$ cat src/rtl/vth_read_sense.sv
// Two-step binary-search read sense: decides a 2-bit MLC level from a captured Vth.
// Optional read-retry reference shift is enabled by defining READ_RETRY_EN.
module vth_read_sense #(
  parameter int unsigned SENSE_CYCLES = 4,
  parameter logic [15:0] REF0         = 16'h4000,
  parameter logic [15:0] REF1         = 16'h8000,
  parameter logic [15:0] REF2         = 16'hC000
) (
  input  logic        clk,
  input  logic        reset,
  input  logic        Start,
  input  logic [15:0] Vth,
`ifdef READ_RETRY_EN
  input  logic [7:0]  RetryOffset,
`endif
  output logic        Busy,
  output logic        Valid,
  output logic [1:0]  ReadLevel,
  output logic [15:0] ReadCount
);

  // state      | meaning
  // IDLE       | waiting for Start; Vth (and offset) captured on accept
  // SENSE_MID  | compare against R1, result becomes msb
  // SENSE_SIDE | compare against R2 or R0 depending on msb
  // DONE       | one-cycle Valid with the new level and count

  localparam int unsigned STEP_W = (SENSE_CYCLES > 1) ? $clog2(SENSE_CYCLES) : 1;
  localparam logic [STEP_W-1:0] STEP_LAST = STEP_W'(SENSE_CYCLES - 1);

  typedef enum logic [1:0] {
    IDLE       = 2'd0,
    SENSE_MID  = 2'd1,
    SENSE_SIDE = 2'd2,
    DONE       = 2'd3
  } state_t;

  state_t            state;
  state_t            state_next;
  logic [STEP_W-1:0] step;
  logic [STEP_W-1:0] step_next;
  logic [15:0]       vth_lat;
  logic              msb;
  logic              lsb;
  logic              capture;
  logic              take_msb;
  logic              finish;
  logic [15:0]       r0;
  logic [15:0]       r1;
  logic [15:0]       r2;
  logic [1:0]        level_q;
  logic [15:0]       read_cnt;

`ifdef READ_RETRY_EN
  logic [7:0] off_lat;

  // Shifted references saturate rather than wrap so a large offset can never
  // reorder the three thresholds.
  function automatic logic [15:0] eff_ref(input logic [15:0] base, input logic [7:0] off);
    logic signed [17:0] sum;
    sum = $signed({2'b00, base}) + $signed({{10{off[7]}}, off});
    if (sum < 0)
      eff_ref = '0;
    else if (sum > 18'sh0FFFF)
      eff_ref = '1;
    else
      eff_ref = sum[15:0];
  endfunction

  always_ff @(posedge clk) begin
    if (reset)
      off_lat <= '0;
    else if (capture)
      off_lat <= RetryOffset;
  end

  assign r0 = eff_ref(REF0, off_lat);
  assign r1 = eff_ref(REF1, off_lat);
  assign r2 = eff_ref(REF2, off_lat);
`else
  assign r0 = REF0;
  assign r1 = REF1;
  assign r2 = REF2;
`endif

  assign lsb = msb ? (vth_lat >= r2) : (vth_lat >= r0);

  always_ff @(posedge clk) begin
    if (reset) begin
      state    <= IDLE;
      step     <= '0;
      vth_lat  <= '0;
      msb      <= 1'b0;
      level_q  <= '0;
      read_cnt <= '0;
    end else begin
      state <= state_next;
      step  <= step_next;
      if (capture)
        vth_lat <= Vth;
      if (take_msb)
        msb <= (vth_lat >= r1);
      // Level and count update on entry to DONE so both are visible with Valid.
      if (finish) begin
        level_q  <= {msb, lsb};
        read_cnt <= read_cnt + 16'd1;
      end
    end
  end

  always_comb begin
    state_next = state;
    step_next  = step;
    capture    = 1'b0;
    take_msb   = 1'b0;
    finish     = 1'b0;
    case (state)
      IDLE: begin
        step_next = '0;
        if (Start) begin
          capture    = 1'b1;
          state_next = SENSE_MID;
        end
      end
      SENSE_MID: begin
        if (step == STEP_LAST) begin
          take_msb   = 1'b1;
          step_next  = '0;
          state_next = SENSE_SIDE;
        end else begin
          step_next = step + STEP_W'(1);
        end
      end
      SENSE_SIDE: begin
        if (step == STEP_LAST) begin
          finish     = 1'b1;
          step_next  = '0;
          state_next = DONE;
        end else begin
          step_next = step + STEP_W'(1);
        end
      end
      DONE: begin
        step_next  = '0;
        state_next = IDLE;
      end
      default: begin
        state_next = IDLE;
      end
    endcase
  end

  assign Busy      = (state != IDLE);
  assign Valid     = (state == DONE);
  assign ReadLevel = level_q;
  assign ReadCount = read_cnt;

endmodule

$ cat config.mk
export PLATFORM = ihp-sg13g2
export DESIGN_NAME = vth_read_sense
export DESIGN_NICKNAME = d
export VERILOG_FILES = /design/src/rtl/vth_read_sense.sv
export SDC_FILE = /design/constraint.sdc
export NUM_CORES = 1
export LEC_CHECK = 0
export BUFFER_PORTS_ARGS = -buffer_cell sg13g2_buf_2
export CAP_MARGIN = 20
export CORE_MARGIN = 22
export CORE_UTILIZATION = 50
export DETAILED_ROUTE_END_ITERATION = 7
export PLACE_DENSITY = 0.9
export RECOVER_POWER = 25
export SLEW_MARGIN = 10
export SYNTH_ARGS = -nofsm -noshare
export SYNTH_HDL_FRONTEND = slang
export SYNTH_SLANG_ARGS = --single-unit
$ cat constraint.sdc
create_clock -name clk -period 3.1 [get_ports clk]
set_input_delay 0.775 -clock clk [delete_from_list [all_inputs] [get_ports clk]]
set_output_delay 0.775 -clock clk [all_outputs]
set_load 0.02 [all_outputs]
==> impl_metrics.yaml <==
outcome:
  status: "complete, no violations"
setup_path:
  r2r_slack_ns: 1.82
  reg2reg_depth: 4
  reg2reg_to: "ReadCount[11]"
  required_ns: 2.32
  cp-start-kind: "flop"
  crit_path_end_kind: "output pin"
  r2r_start: "state[1]"
  critPathMaxFanout: 5
  arrival_ns: 0.69
  worstSetupPathType: "flop to output pin"
sta:
  drv_fanout: 0
  tns_ns: 0
  period_share_pct: 47.3
  slew_headroom_pct: 86.3
  final.setup_skew_ns: 0.00347
  hold_slack_ns: 0.313
  grt_setup_unrepaired: "false"
  setup_viol: 0
  hold_viol: 0
  worstMarginPinSlew_ns: 0.344
  period_needed_ns: 1.47
  maxSlewViolCount: 0
  max_freq_mhz: 682
detailed_routing:
  drc: 0
  routed_wl_um: 4260
  dr.pass1.iters: 4
  wl_per_cell_um: 22.5
  dr_total_vias: 1043
  ant_nets: 0
  via_per_inst: 5.52
  drt-initial-drc-count: 77
global_routing:
  grt_overflow: 0
  grt_max_degree: 9
  grt_pass1_wl_um: 6810
  grt_pass1_vias: 1043
  grt_usage_pct: 5.03
  grt_antenna_before_repair: 0
clock_network:
  ctsRootBufferMaster: "buf_2"
  cts_tree: "done"
  numCtsBuffers: 5
  ctsHoldBuffers: 0
  post_cts_resized: 0
  clk_latency_ns: 0.20
  cts_buffer_depth: 2
  path_clk_slew_ns: 0.07
  cts_max_level: 2
  cts.sinks: 25
  cts_setup_buffers: 0
synthesis:
  synth_top_area_share_pct: 52.2
  yosysUniqueCellTypes: 25
  synth-seq-cells: 25
  syn_area_sq_um: 2350
  synth_cells: 135
  ys_seq_area_share_pct: 52.2
  synth_top_area_cell: "dfrbpq_1"
  syn_avg_cell_area_sq_um: 17.4
  synthTopCellsByArea: "dfrbpq_1, mux2_1, nor2_1"
  ys_warn_count: 1
pwr:
  p_per_area_nw_per_um2: 203
  power_switching_mw: 0.0825
  peakVddDrop_mv: 1.12
  switching_share_pct: 14.7
  p_leak_nw: 109
  p_seq_share_pct: 78.0
  p_comb_share_pct: 3.4
  pwr-share-clk_pct: 18.6
  internal_power_mw: 0.478
worst_hold_path:
  holdPathEnd: "step[0]"
  hold_depth: 1
  worstHoldStart: "step[0]"
  hold_class: "flop to flop"
floorplan:
  chipHeight_um: 113
  start_util_pct: 53.6
  die_x_um: 113
  row_count: 17
  tap_cells: 0
  core_sq_um: 4380
  die_area_sq_um: 12700
  io_pins: 39
finish:
  mostFrequentLayoutCell: "buf_2"
  final_cell_mix: "buf_2, dfrbpq_1, tiehi"
  syn_to_final_growth_pct: 17.7
  final_util_pct: 63.0
  fin_nets: 207
  design_area_sq_um: 2760
  drive_gt1_share_pct: 18.0
  diodes: 0
job:
  cap_violations: 0
placement:
  io_buffers: 24
  gp_congestion: 0.492
  dp_hpwl_um: 3420
  dpl_cell_area_sq_um: 2700
## stage by stage
| step | setup slack, ns | power, mW | std cells |
|---|---|---|---|
| 2_1_floorplan | 1.69 | 0.460 | 159 |
| 3_3_place_gp | 1.72 | 0.464 | 181 |
| 3_5_place_dp | 1.67 | 0.466 | 181 |
| 4_1_cts | 1.61 | 0.565 | 189 |
| 5_1_grt | 1.56 | 0.578 | 189 |
| 6_report | 1.63 | 0.561 | 189 |
## how the worst max path moves through the flow
stage / startpoint / end / slack (ns) / depth (start not counted)
finish: state[1] / Busy / 1.63 / 2
global route: state[1] / Busy / 1.56 / 2
CTS: state[1] / Busy / 1.61 / 2
detailed placement: reset / ReadCount[4] / 1.67 / 4
global placement: reset / ReadCount[3] / 1.72 / 4
floorplan: reset / ReadCount[0] / 1.69 / 4
## kinds of logic after synthesis
logic type | Yosys count | synth area share (%)
xor+xnor | 7 | 4.33
mux | 8 | 6.19
other cells | 1 | 0.309
compound gates | 18 | 6.96
simple gates | 63 | 25.6
flops | 25 | 52.2
buf+inv | 13 | 4.41
## power groups by stage
stage	combinational, mW	clock, mW	sequential, mW
3_3_place_gp	0.0175	0	0.447
4_1_cts	0.0187	0.109	0.437
2_1_floorplan	0.0139	0	0.446
5_1_grt	0.0214	0.120	0.436
6_report	0.0192	0.104	0.437
3_5_place_dp	0.0186	0	0.447
## area by class of cell
| type | instances | area (sq um) |
|---|---|---|
| clock buffers | 5 | 45.4 |
| clock inverters | 3 | 16.3 |
| fillers | 243 | 1620 |
| inverters | 7 | 38.1 |
| multi-input cells | 96 | 1010 |
| flip-flops and latches | 25 | 1220 |
| tie cells | 25 | 181 |
| repair buffers | 28 | 245 |
## synth_stat cells
master and instances:
or3_1 2, nor4_2 1, or2_1 3, or3_2 3
nor2_1 15, nor3_1 4, buf_1 3, nand2b_1 2
nor2b_1 7, and2_1 7, dfrbpq_1 25, or4_1 1
xor2_1 5, mux2_1 8, a21oi_1 10, nand4_1 6
inv_1 7, nand3_1 5, buf_4 3, nor3_2 1
tiehi 1, nand2b_2 1, o21ai_1 8, xnor2_1 2
nand2_1 5
## sequential cells by signal, indices dropped and copies added (netlist names)
name,flops
ReadLevel,2
state,2
ReadCount,16
msb,1
step,2
vth_lat,2
## critical path, cell delays in order (launching register included)
cell	delay [ns]
dfrbpq_1	0.24
or2_1	0.14
buf_2	0.11
## routing by layer
layer   wire length [um]  GRT usage (%)  share of wire [%]
Metal2              2500           14.6                 59
Metal5                 0              0                  0
Metal4               120              0                2.8
Metal3              1640           6.54                 38
Power figures use the tool's default switching activity.
